## src/rtl/reaction_controller.sv

```systemverilog
// Reaction-timer game controller.
// Waits a random pre-light delay taken from the LFSR, lights the stimulus LED,
// then measures the reaction time in milliseconds. It flags false starts and
// timeouts, and keeps the best valid time seen since reset.
module reaction_controller #(
  parameter int CNT_W        = 14,
  parameter int MIN_DELAY_MS = 1000,
  parameter int DELAY_SCALE  = 20,
  parameter int TIMEOUT_MS   = 9999
) (
  input  logic             clk,
  input  logic             rst_n,
  input  logic             ms_tick,
  input  logic             start_btn,
  input  logic             react_btn,
  input  logic [6:0]       rand_val,
  output logic             lfsr_en,
  output logic             led_on,
  output logic [CNT_W-1:0] result_ms,
  output logic             result_valid,
  output logic [CNT_W-1:0] best_ms,
  output logic             false_start,
  output logic             timeout,
  output logic             busy
);

  typedef enum logic [2:0] {
    S_IDLE        = 3'd0,
    S_WAIT        = 3'd1,
    S_REACT       = 3'd2,
    S_DONE        = 3'd3,
    S_FALSE_START = 3'd4
  } state_t;

  state_t           r_state;
  state_t           w_next_state;

  logic             r_start_prev;
  logic             r_react_prev;
  logic [CNT_W-1:0] r_cnt;
  logic [CNT_W-1:0] r_delay_tgt;
  logic             r_led_on;
  logic [CNT_W-1:0] r_result_ms;
  logic             r_result_valid;
  logic [CNT_W-1:0] r_best_ms;
  logic             r_false_start;
  logic             r_timeout;

  logic             w_start_edge;
  logic             w_react_edge;
  logic             w_wait_done;
  logic             w_timeout_hit;
  logic [CNT_W-1:0] w_delay_calc;

  // A press counts only on the clk its level goes from low to high
  assign w_start_edge  = start_btn & ~r_start_prev;
  assign w_react_edge  = react_btn & ~r_react_prev;

  // The tick that would bring cnt up to the target ends the phase
  assign w_wait_done   = ms_tick && (r_cnt == (r_delay_tgt - CNT_W'(1)));
  assign w_timeout_hit = ms_tick && (r_cnt == CNT_W'(TIMEOUT_MS - 1));

  // Random pre-light delay: fixed part plus scaled LFSR sample, unsigned CNT_W bits
  assign w_delay_calc  = CNT_W'(MIN_DELAY_MS) + (CNT_W'(rand_val) * CNT_W'(DELAY_SCALE));

  // State register
  always_ff @(posedge clk) begin
    if (!rst_n) r_state <= S_IDLE;
    else        r_state <= w_next_state;
  end

  // Next-state logic; in WAIT and REACT the react press has priority over the tick
  always_comb begin
    w_next_state = r_state;
    case (r_state)
      S_IDLE, S_DONE, S_FALSE_START: begin
        if (w_start_edge) w_next_state = S_WAIT;
      end
      S_WAIT: begin
        if (w_react_edge)     w_next_state = S_FALSE_START;
        else if (w_wait_done) w_next_state = S_REACT;
      end
      S_REACT: begin
        if (w_react_edge || w_timeout_hit) w_next_state = S_DONE;
      end
      default: w_next_state = S_IDLE;
    endcase
  end

  // State-decoded outputs: LFSR free-runs only while no round is in progress
  always_comb begin
    busy    = 1'b0;
    lfsr_en = 1'b1;
    if (r_state == S_WAIT || r_state == S_REACT) begin
      busy    = 1'b1;
      lfsr_en = 1'b0;
    end
  end

  // Delay target latched from the LFSR on the start press
  always_ff @(posedge clk) begin
    if ((r_state == S_IDLE || r_state == S_DONE || r_state == S_FALSE_START) && w_start_edge)
      r_delay_tgt <= w_delay_calc;
  end

  // Counter, result, best time, flags, LED and button history
  always_ff @(posedge clk) begin
    if (!rst_n) begin
      r_start_prev   <= 1'b0;
      r_react_prev   <= 1'b0;
      r_cnt          <= '0;
      r_led_on       <= 1'b0;
      r_result_ms    <= '0;
      r_result_valid <= 1'b0;
      r_best_ms      <= '1;
      r_false_start  <= 1'b0;
      r_timeout      <= 1'b0;
    end else begin
      r_start_prev   <= start_btn;
      r_react_prev   <= react_btn;
      r_result_valid <= 1'b0;
      case (r_state)
        S_IDLE, S_DONE, S_FALSE_START: begin
          if (w_start_edge) begin
            r_cnt         <= '0;
            r_false_start <= 1'b0;
            r_timeout     <= 1'b0;
          end
        end
        S_WAIT: begin
          if (w_react_edge) begin
            r_false_start <= 1'b1;
          end else if (w_wait_done) begin
            r_cnt    <= '0;
            r_led_on <= 1'b1;
          end else if (ms_tick) begin
            r_cnt <= r_cnt + CNT_W'(1);
          end
        end
        S_REACT: begin
          if (w_react_edge) begin
            // Pre-increment count is the measured time even if a tick coincides
            r_result_ms    <= r_cnt;
            r_result_valid <= 1'b1;
            r_led_on       <= 1'b0;
            if (r_cnt < r_best_ms) r_best_ms <= r_cnt;
          end else if (w_timeout_hit) begin
            r_cnt          <= CNT_W'(TIMEOUT_MS);
            r_result_ms    <= CNT_W'(TIMEOUT_MS);
            r_result_valid <= 1'b1;
            r_timeout      <= 1'b1;
            r_led_on       <= 1'b0;
          end else if (ms_tick) begin
            r_cnt <= r_cnt + CNT_W'(1);
          end
        end
        default: ;
      endcase
    end
  end

  assign led_on       = r_led_on;
  assign result_ms    = r_result_ms;
  assign result_valid = r_result_valid;
  assign best_ms      = r_best_ms;
  assign false_start  = r_false_start;
  assign timeout      = r_timeout;

endmodule
```

## config.mk

```make
export PLATFORM = asap7
export DESIGN_NAME = reaction_controller
export DESIGN_NICKNAME = d
export VERILOG_FILES = /design/src/rtl/reaction_controller.sv
export SDC_FILE = /design/constraint.sdc
export NUM_CORES = 1
export LEC_CHECK = 0
export ABC_AREA = 1
export BUFFER_PORTS_ARGS = -buffer_cell BUFx2_ASAP7_75t_R
export CORE_ASPECT_RATIO = 0.9
export CORE_MARGIN = 0.75
export CORE_UTILIZATION = 50
export CORNER = BC
export CTS_BUF_LIST = BUFx16f_ASAP7_75t_R
export DETAILED_ROUTE_END_ITERATION = 6
export PLACE_DENSITY = 0.71
export SLEW_MARGIN = 40
export SYNTH_ARGS = -nofsm -noshare
export SYNTH_HDL_FRONTEND = slang
export SYNTH_SLANG_ARGS = --single-unit
```

## constraint.sdc

```tcl
# times in ps, capacitances in fF
create_clock -name clk -period 460 [get_ports clk]
set_input_delay 46 -clock clk [delete_from_list [all_inputs] [get_ports clk]]
set_output_delay 46 -clock clk [all_outputs]
set_load 5 [all_outputs]
```

==> key figures, run 1 <==
Floorplan
  – Die width: 12.8 µm
  – Die Ht: 11.7 µm
  – Core Region: 113 µm²
  – Row count: 37
  – IO Pins: 46
  – Initial core utilization: 51.1%
  – Die area: 150 µm²

Clock tree
  – Root buffer cell: BUFx16f
  – Latest clock arrival within the worst-skew pair: 37 ps
  – Post-CTS sizing: 0
  – CTS clock-pin slew for the worst setup and hold paths: 9 ps
  – CTS max path bufs: 2
  – H-tree lvl count: 3
  – CTS tree: done
  – Post-CTS Hold Fix Bufs: 0
  – Post-CTS Setup Bufs: 0
  – Clock Sinks: 61
  – Cts bufs inserted: 9

Timing
  – Final Max Slew Viols: 0
  – Slew Limit Headroom: 65.1%
  – Final Cycle Share: 64.4%
  – Final setup fails: 0
  – Least-Margin Pin Slew: 112 ps
  – Achievable Freq: 3.38 GHz
  – Final Hold Vio Count: 0
  – Final setup skew: 2.64 ps
  – Setup_tns: 0 ps
  – Period minus WS final: 296 ps
  – RSZ-0062 raised after global routing: false

Critical path
  – Crit end category: register
  – CP peak stage delay: 50 ps
  – Bufs and invs on worst path: 3
  – Most common cell type on the critical path: OAI21x1
  – Crit path max fanout: 15
  – Crit path max-delay cell type: OAI21x1
  – CP top delay family: compound AO/OA/AOI/OAI gates
  – CP cell instances: INVx1 > NOR2x1 > OR4x1 > INVx1 > NAND2x1 > OAI21x1 > AOI21x1 > OAI21x1 > BUFx3 > AOI21x1 > OAI21x1
  – CP startpoint kind: register
  – CP required: 484 ps
  – Worst setup path class: reg -> reg
  – WP data arrival: 320 ps

Global routing
  – Number of global-route vias before repair: 3598
  – GRT Util Overall: 8.45%
  – Largest net degree at the start of global routing: 24
  – First-pass GRT wire length: 1630 µm
  – Gr ovfl total: 0

Routing
  – DRT Wirelength: 978 µm
  – Top Metal Used: M5
  – Iter 0 DRT Violations: 52
  – M2 wire length: 417 µm
  – Via Count: 3725
  – M3 wire len: 470 µm
  – M4 routed WL: 70 µm
  – ANT nets after route: 0
  – 1st-pass router iterations: 3
  – Routed length per instance: 1.67 µm
  – Routed vias/inst: 6.35
  – Residual DRC count: 0

Synthesis
  – Synth unique cells: 35
  – Gate Count Post-Synth: 469
  – Mapped cell area: 57.6 µm²
  – Syn. warnings: 1
  – Post-Syn Nets: 484
  – Avg Inst Size Synth: 0.123 µm²
  – Yosys reg bits: 61
  – Sequential share of the synthesized area: 30.9%

Power
  – Peak supply drop: 7400 µV
  – Pleak: 43.3 nW
  – PwrDens: 15100 nW/µm²

Finish
  – Fill cells: 597
  – Layout overhead on the synthesized area: 13.9%
  – Most frequent cells in the layout: INVx1, NOR2x1, DFFHQNx1
  – Post-Layout Cell Count: 587
  – Nets: 523
  – Antenna Cells: 0
  – Share of cells above drive strength 1: 31.4%
  – Commonest non-fill, non-tap cell in the layout: INVx1

Outcome
  – Status: completed

Placement
  – Post-placement cell count: 571
  – Detailed placer's ending HPWL: 766 µm
  – IO Port Bufs: 45
  – RePlAce Congestion: 0.553

Hold path
  – Hold Path Class: in -> reg

Run
  – Max-cap viol count: 0
[worst register-to-register path: stages, from the launching register on]
cell      delay (ps)
DFFHQNx1          47
INVx1             37
NOR2x1            13
OR4x1             31
INVx1              9
NAND2x1            8
OAI21x1           11
AOI21x1            9
OAI21x1           50
BUFx3             44
AOI21x1           16
OAI21x1            8
[path summary, 6_finish.rpt]
| kind | startpoint | end | slack (ps) | depth (start not counted) |
|---|---|---|---|---|
| max | r_cnt[8] | best_ms[3] | 164 | 11 |
| min | rand_val[1] | r_delay_tgt[3] | 21 | 2 |
| max reg2reg | r_cnt[8] | best_ms[3] | 164 | 11 |
| min reg2reg | led_on | led_on | 37 | 1 |
[registers in the layout, summed over array words and instances (netlist names), 3 cells and up]
| name | flops |
|---|---|
| best_ms | 14 |
| r_cnt | 14 |
| result_ms | 14 |
| r_delay_tgt | 10 |
| r_state | 3 |
[logic make-up after synthesis]
kind of cell | Yosys count | share of synthesized area, %
fa+ha+maj | 10 | 2.66
buf+inv | 95 | 8.41
xor+xnor | 32 | 8.97
flops | 61 | 30.9
simple gates | 155 | 27.2
compound gates | 116 | 21.9
[report_power, final]
group / total, mW / switching [mW] / internal (mW)
logic: 0.368 / 0.218 / 0.150
registers: 0.302 / 0.0412 / 0.260
clock network: 0.323 / 0.102 / 0.221
total: 0.993 / 0.361 / 0.632
[layer usage]
metal  vias up  track usage, %
M7           -               0
M6           0               0
M5           0            1.83
M4          31            3.06
M3         148            16.6
M2        1989            19.7
M1        1557               -
[cell type report]
cell class                 count  area [µm²]  area share [%]
clock buffer                  11        3.53            5.38
tap                           74        2.16            3.29
timing repair buffer          46        3.37            5.14
inverter                      77        3.41            5.21
multi-input combinational    313        34.9            53.3
sequential                    61        17.8            27.1
clock inverter                 5       0.350           0.534
[cells in the mapped netlist]
cell,n,area [µm²]
AND2x2,15,1.31
AND3x1,9,0.787
AND3x4,1,0.204
AND4x1,2,0.204
AND4x2,1,0.117
AND5x1,1,0.117
AO21x1,21,1.84
AOI211x1,1,0.175
AOI21x1,30,3.50
AOI22x1,2,0.292
BUFx2,14,1.02
BUFx3,3,0.262
BUFx6f,1,0.146
DFFHQNx1,61,17.8
FAx1,3,0.612
INVx1,74,3.24
INVx2,3,0.175
MAJx2,7,0.919
NAND2x1,37,3.24
NAND2x2,4,0.583
NAND3x1,8,1.28
NAND3x2,1,0.292
NOR2x1,62,5.42
NOR2x2,1,0.146
NOR3x1,7,1.12
NOR3x2,1,0.292
OA211x2,4,0.467
OA21x2,29,2.96
OAI21x1,29,3.38
OR2x2,1,0.0875
OR4x1,3,0.306
OR4x2,1,0.117
XNOR2x2,9,1.44
XOR2x1,2,0.350
XOR2x2,21,3.37
[per-stage QoR]
| step | hold WS (ps) | cell area (µm²) | total power [mW] | setup slack, ps | utilization (%) |
|---|---|---|---|---|---|
| finish | 21.2 | 65.5 | 0.993 | 164 | 58.1 |
| global route | 20.0 | 65.5 | 1.02 | 150 | 58.1 |
| CTS | 21.3 | 65.5 | 0.997 | 165 | 58.1 |
| detailed placement | 36.9 | 61.7 | 0.674 | 134 | 54.7 |
| global placement | 36.5 | 61.7 | 0.671 | 136 | 54.7 |
| floorplan | 35.1 | 57.6 | 0.634 | 168 | - |
Power figures use the tool's default switching activity.
==> run 2: changes to the inputs <==
--- a/config.mk
+++ b/config.mk
@@ -13,7 +13,7 @@
 export CORNER = BC
 export CTS_BUF_LIST = BUFx16f_ASAP7_75t_R
 export DETAILED_ROUTE_END_ITERATION = 6
-export PLACE_DENSITY = 0.71
+export PLACE_DENSITY = 0.74
 export SLEW_MARGIN = 40
 export SYNTH_ARGS = -nofsm -noshare
 export SYNTH_HDL_FRONTEND = slang
==> constraint.sdc (replaced) <==
# times in ps, capacitances in fF
create_clock -name clk -period 260 [get_ports clk]
set_input_delay 26 -clock clk [delete_from_list [all_inputs] [get_ports clk]]
set_output_delay 26 -clock clk [all_outputs]
set_load 5 [all_outputs]
==> key figures, run 2 (same netlist as run 1, synthesis figures left out) <==
Outcome
  – Status: completed (unchanged)

Placement
  – Detailed placer's ending HPWL: 815 µm (was 766 µm)
  – RePlAce Congestion: 0.556 (was 0.553)
  – IO Port Bufs: 45 (unchanged)
  – Post-placement cell area: 65.0 µm² (was 61.7 µm²)
  – Setup Slack @ Placement: -19.2 ps (was 134 ps)
  – Post-placement cell count: 609 (was 571)

Clock tree
  – CTS clock-pin slew for the worst setup and hold paths: 8 ps (was 9 ps)
  – CTS tree: done (unchanged)
  – Root buffer cell: BUFx16f (unchanged)
  – H-tree lvl count: 3 (unchanged)
  – CTS max path bufs: 2 (unchanged)
  – Latest clock arrival within the worst-skew pair: 36 ps (was 37 ps)
  – Cts bufs inserted: 9 (unchanged)
  – Clock Sinks: 61 (unchanged)
  – Post-CTS Setup Bufs: 0 (unchanged)

Timing
  – Min Hold Slack: 4.43 ps (was 21.2 ps)
  – Achievable Freq: 3.95 GHz (was 3.38 GHz)
  – Final Cycle Share: 97.3% (was 64.4%)
  – Period minus WS final: 253 ps (was 296 ps)
  – RSZ-0062 raised after global routing: false (unchanged)
  – Worst setup margin: 7.14 ps (was 164 ps)
  – Setup_tns: 0 ps (unchanged)
  – Final setup skew: 2.62 ps (was 2.64 ps)
  – Slew Limit Headroom: 77.3% (was 65.1%)
  – Final Hold Vio Count: 0 (unchanged)
  – Final Max Slew Viols: 0 (unchanged)
  – Least-Margin Pin Slew: 72.7 ps (was 112 ps)
  – Final setup fails: 0 (unchanged)

Finish
  – Share of cells above drive strength 1: 35.9% (was 31.4%)
  – Post-route cell area: 68.4 µm² (was 65.5 µm²)
  – Fill cells: 614 (was 597)
  – Antenna Cells: 0 (unchanged)
  – Post-Layout Cell Count: 625 (was 587)
  – Reg area: 17.8 µm² (unchanged)
  – Commonest non-fill, non-tap cell in the layout: INVx1 (unchanged)
  – Multi-input gate area: 34.9 µm² (about the same)
  – Nets: 561 (was 523)
  – Layout overhead on the synthesized area: 18.8% (was 13.9%)
  – Most frequent cells in the layout: INVx1, NOR2x1, DFFHQNx1 (unchanged)
  – Final Util: 60.6% (was 58.1%)

Floorplan
  – IO Pins: 46 (unchanged)
  – Core Region: 113 µm² (unchanged)
  – Die Ht: 11.7 µm (unchanged)
  – Row count: 37 (unchanged)
  – Initial core utilization: 51.1% (unchanged)
  – Die area: 150 µm² (unchanged)
  – Die width: 12.8 µm (unchanged)

Routing
  – Via Count: 3900 (was 3725)
  – DRT Wirelength: 1020 µm (was 978 µm)
  – Routed length per instance: 1.63 µm (was 1.67 µm)
  – Iter 0 DRT Violations: 17 (was 52)
  – Residual DRC count: 0 (unchanged)
  – 1st-pass router iterations: 4 (was 3)
  – ANT nets after route: 0 (unchanged)
  – Routed vias/inst: 6.24 (was 6.35)

Global routing
  – GR Util M3: 18.4% (was 16.6%)
  – M2 Use GR: 19.7% (about the same)
  – First-pass GRT wire length: 1720 µm (was 1630 µm)
  – Number of global-route vias before repair: 3865 (was 3598)
  – GRT Util Overall: 8.93% (was 8.45%)
  – Largest net degree at the start of global routing: 29 (was 24)
  – Gr ovfl total: 0 (unchanged)
  – GRT M4 Usage: 2.79% (was 3.06%)
  – Busiest grt layer: M2 (unchanged)

Hold path
  – Hold_sp: start_btn (was rand_val[1])
  – WHS Path Cells: 2 (unchanged)
  – Hold Path Class: in -> reg (unchanged)
  – Worst Hold Endpoint: r_start_prev (was r_delay_tgt[3])

Critical path
  – Crit end category: register (unchanged)
  – CP required: 284 ps (was 484 ps)
  – CP startpoint kind: register (unchanged)
  – R2R Path End: r_cnt[12] (was best_ms[3])
  – Worst r2r src: r_state[0] (was r_cnt[8])
  – Worst reg-to-reg path cell count: 10 (was 11)
  – Crit path max fanout: 5 (was 15)
  – WP data arrival: 277 ps (was 320 ps)
  – FF-to-FF setup slack: 7 ps (was 164 ps)
  – Worst setup path class: reg -> reg (unchanged)

Power
  – PwrDens: 25500 nW/µm² (was 15100 nW/µm²)
  – Peak supply drop: 14300 µV (was 7400 µV)
  – Pleak: 46.7 nW (was 43.3 nW)
  – Tot Pwr: 1.74 mW (was 993 µW)

Run
  – Max-cap viol count: 0 (unchanged)
[run 2: cell types whose count changed in the layout (fill, tap and decap cells not counted)]
cell / before / now
BUFx3: 1 / 38
BUFx16f: 11 / 9
INVx1: 74 / 76
INVx3: 1 / 3
AO21x1: 21 / 20
AO21x2: 0 / 1
BUFx6f: 0 / 1
INVx2: 6 / 5
INVx5: 1 / 0
[run 2: what timing repair did]
| item | in CTS | in global routing |
|---|---|---|
| gates resized for setup | 0 | 1 |
| endpoints found under the setup margin | 0 | 8 |
| hold buffers | 0 | 0 |
[run 2: area by class of cell]
type	count	share of cell area, %
Clock buffer	9	4.22
Clock inverter	7	0.618
Inverter	77	4.99
Multi-Input combinational cell	313	51.1
Sequential cell	61	26.0
Tap cell	74	3.16
Timing Repair Buffer	84	9.87
[run 2: how the worst max path moves through the flow]
| stage | from | endpoint | cells after the start | slack, ps |
|---|---|---|---|---|
| after detailed placement | rand_val[1] | r_delay_tgt[10] | 12 | -19 |
| after floorplan | rand_val[1] | r_delay_tgt[10] | 10 | -11 |
| final | r_state[0] | r_cnt[12] | 10 | 7 |
| after global placement | rand_val[1] | r_delay_tgt[10] | 12 | -12 |
| after global routing | r_state[0] | r_cnt[12] | 10 | 0.2 |
| after CTS | r_delay_tgt[3] | r_cnt[13] | 11 | 3 |
[run 2: power breakdown]
part	switching [mW]	internal, mW	total, mW	leakage, nW
sequential	0.0537	0.461	0.515	9.36
combinational	0.418	0.313	0.731	34.1
clock	0.172	0.323	0.495	3.18
[run 2: worst max-delay path, stage by stage, from the launching register on]
cell,delay (ps)
DFFHQNx1,49
INVx2,15
NOR2x1,17
OR4x2,43
NAND3x2,18
NOR3x2,18
NAND3x1,19
NOR2x1,20
NAND2x1,16
INVx1,11
NOR3x1,10
[run 2: layer usage]
metal  vias to the layer above  wire length, µm
M1                        1632                -
M2                        2076              409
M3                         160              503
M4                          32               81
M5                           0               24
M6                           0                0
M7                           -                0
==> run 3: changes to the inputs <==
--- a/config.mk
+++ b/config.mk
@@ -7,13 +7,15 @@
 export LEC_CHECK = 0
 export ABC_AREA = 1
 export BUFFER_PORTS_ARGS = -buffer_cell BUFx2_ASAP7_75t_R
+export CELL_PAD_IN_SITES_DETAIL_PLACEMENT = 0
+export CELL_PAD_IN_SITES_GLOBAL_PLACEMENT = 1
 export CORE_ASPECT_RATIO = 0.9
 export CORE_MARGIN = 0.75
-export CORE_UTILIZATION = 50
+export CORE_UTILIZATION = 42
 export CORNER = BC
 export CTS_BUF_LIST = BUFx16f_ASAP7_75t_R
 export DETAILED_ROUTE_END_ITERATION = 6
-export PLACE_DENSITY = 0.74
+export PLACE_DENSITY_LB_ADDON = 0.1
 export SLEW_MARGIN = 40
 export SYNTH_ARGS = -nofsm -noshare
 export SYNTH_HDL_FRONTEND = slang
==> key figures, run 3 (same netlist as run 1, synthesis figures left out) <==
Critical path
  – CP required: 284 ps (about the same)
  – Worst r2r src: r_state[0] (unchanged)
  – CP peak stage delay: 49 ps (about the same)
  – Crit path max fanout: 5 (unchanged)
  – CP startpoint kind: register (unchanged)
  – Worst setup path class: reg -> reg (unchanged)
  – WP data arrival: 272 ps (was 277 ps)
  – Crit path max-delay cell type: DFFHQNx1 (unchanged)
  – FF-to-FF setup slack: 12 ps (was 7 ps)
  – CP top delay family: simple AND/OR/NAND/NOR gates (unchanged)
  – Crit end category: register (unchanged)
  – CP cell instances: INVx2 > NOR2x1 > OR4x2 > NAND3x2 > NOR3x2 > NAND3x1 > NOR2x1 > NAND2x1 > INVx1 > NOR3x1 (unchanged)
  – Bufs and invs on worst path: 2 (unchanged)
  – R2R Path End: r_cnt[12] (unchanged)
  – Most common cell type on the critical path: NOR2x1 (unchanged)
  – Worst reg-to-reg path cell count: 10 (unchanged)

Power
  – Tot Pwr: 1.77 mW (was 1.74 mW)
  – Pleak: 47.1 nW (was 46.7 nW)
  – PwrDens: 25700 nW/µm² (was 25500 nW/µm²)
  – Peak supply drop: 7940 µV (was 14300 µV)

Timing
  – Final Max Slew Viols: 0 (unchanged)
  – Final Hold Vio Count: 0 (unchanged)
  – Final Cycle Share: 95.5% (was 97.3%)
  – Final setup skew: 2.82 ps (was 2.62 ps)
  – Achievable Freq: 4.03 GHz (was 3.95 GHz)
  – Period minus WS final: 248 ps (was 253 ps)
  – Least-Margin Pin Slew: 75.8 ps (was 72.7 ps)
  – Setup_tns: 0 ps (unchanged)
  – Slew Limit Headroom: 76.3% (was 77.3%)
  – Final setup fails: 0 (unchanged)

Clock tree
  – Clock Sinks: 61 (unchanged)
  – CTS max path bufs: 2 (unchanged)
  – Root buffer cell: BUFx16f (unchanged)
  – H-tree lvl count: 3 (unchanged)
  – CTS clock-pin slew for the worst setup and hold paths: 8 ps (about the same)
  – Post-CTS Hold Fix Bufs: 0 (unchanged)
  – CTS tree: done (unchanged)
  – Latest clock arrival within the worst-skew pair: 37 ps (was 36 ps)
  – Cts bufs inserted: 9 (unchanged)

Finish
  – Final Util: 51.8% (was 60.6%)
  – Nets: 562 (was 561)
  – Layout overhead on the synthesized area: 19.7% (was 18.8%)
  – Post-Layout Cell Count: 631 (was 625)
  – Fill cells: 758 (was 614)
  – Commonest non-fill, non-tap cell in the layout: INVx1 (unchanged)
  – Post-route cell area: 68.9 µm² (was 68.4 µm²)
  – Most frequent cells in the layout: INVx1, NOR2x1, DFFHQNx1 (unchanged)
  – Antenna Cells: 0 (unchanged)
  – Share of cells above drive strength 1: 36.3% (was 35.9%)

Floorplan
  – Initial core utilization: 43.3% (was 51.1%)
  – Die width: 13.8 µm (was 12.8 µm)
  – Die Ht: 12.6 µm (was 11.7 µm)
  – Row count: 40 (was 37)
  – Core Region: 133 µm² (was 113 µm²)
  – IO Pins: 46 (unchanged)
  – Die area: 174 µm² (was 150 µm²)

Placement
  – Post-placement cell area: 65.3 µm² (was 65.0 µm²)
  – Post-placement cell count: 615 (was 609)
  – IO Port Bufs: 45 (unchanged)
  – Detailed placer's ending HPWL: 829 µm (was 815 µm)
  – RePlAce Congestion: 0.560 (was 0.556)

Outcome
  – Status: completed (unchanged)

Routing
  – ANT nets after route: 0 (unchanged)
  – Via Count: 3807 (was 3900)
  – Routed vias/inst: 6.03 (was 6.24)
  – 1st-pass router iterations: 3 (was 4)
  – Routed length per instance: 1.61 µm (was 1.63 µm)
  – Iter 0 DRT Violations: 19 (was 17)
  – Residual DRC count: 0 (unchanged)
  – DRT Wirelength: 1020 µm (about the same)

Run
  – Max-cap viol count: 0 (unchanged)

Global routing
  – First-pass GRT wire length: 1720 µm (about the same)
  – Gr ovfl total: 0 (unchanged)
  – Number of global-route vias before repair: 3698 (was 3865)
  – Largest net degree at the start of global routing: 24 (was 29)
  – GRT Util Overall: 7.66% (was 8.93%)

Hold path
  – Worst Hold Endpoint: r_react_prev (was r_start_prev)
  – WHS Path Cells: 2 (unchanged)
  – Hold_sp: react_btn (was start_btn)
  – Hold Path Class: in -> reg (unchanged)
==> run 3: cell type report <==
cell class / count / area (µm²) / share of cell area (%)
multi-input cells: 313 / 35.0 / 50.8
flip-flops and latches: 61 / 17.8 / 25.8
clock inverters: 5 / 0.292 / 0.423
repair buffers: 85 / 6.90 / 10.0
well taps: 80 / 2.33 / 3.38
clock buffers: 10 / 3.21 / 4.65
inverters: 77 / 3.41 / 4.95
==> run 3: worst reg2reg max path: cells and delay by family (launching register included) <==
| family | cells | stage delay [ps] |
|---|---|---|
| flops | 1 | 49 |
| buf+inv | 2 | 26 |
| simple gates | 8 | 161 |
==> run 3: how the worst max path moves through the flow <==
stage	startpoint	endpoint	slack, ps	cells after the start
finish	r_state[0]	r_cnt[12]	12	10
floorplan	rand_val[1]	r_delay_tgt[10]	-11	10
detailed placement	rand_val[1]	r_delay_tgt[10]	-16	12
global placement	rand_val[1]	r_delay_tgt[10]	-13	12
CTS	r_state[0]	r_cnt[12]	12	10
global route	r_delay_tgt[2]	r_cnt[7]	-0.2	12
==> run 3: report_power, final <==
| group | total [mW] | switching [mW] | internal, mW |
|---|---|---|---|
| registers | 0.517 | 0.0556 | 0.461 |
| logic | 0.733 | 0.415 | 0.318 |
| clock network | 0.522 | 0.169 | 0.353 |
==> run 3: metrics by stage <==
stage,setup WS (ps),hold slack [ps]
CTS,11.7,2.17
finish,11.8,4.13
detailed placement,-15.6,36.6
floorplan,-10.9,22.0
global placement,-13.4,36.3
global route,-0.166,2.24
==> run 3: layer usage <==
layer / part of all wire (%) / wire length, µm / track usage [%] / up-vias
M1: - / - / - / 1634
M2: 46 / 467 / 18.5 / 2023
M3: 46 / 470 / 14.4 / 119
M4: 5.7 / 58 / 2.77 / 31
M5: 2.1 / 21 / 1.90 / 0
M6: 0 / 0 / 0 / 0
M7: 0 / 0 / 0 / -
==> run 3: repair_timing <==
| action | CTS | global route |
|---|---|---|
| gates resized for setup | 0 | 1 |
| endpoints found under the setup margin | 0 | 4 |
| hold endpoints to repair | 0 | 0 |
| setup buffers | 0 | 1 |
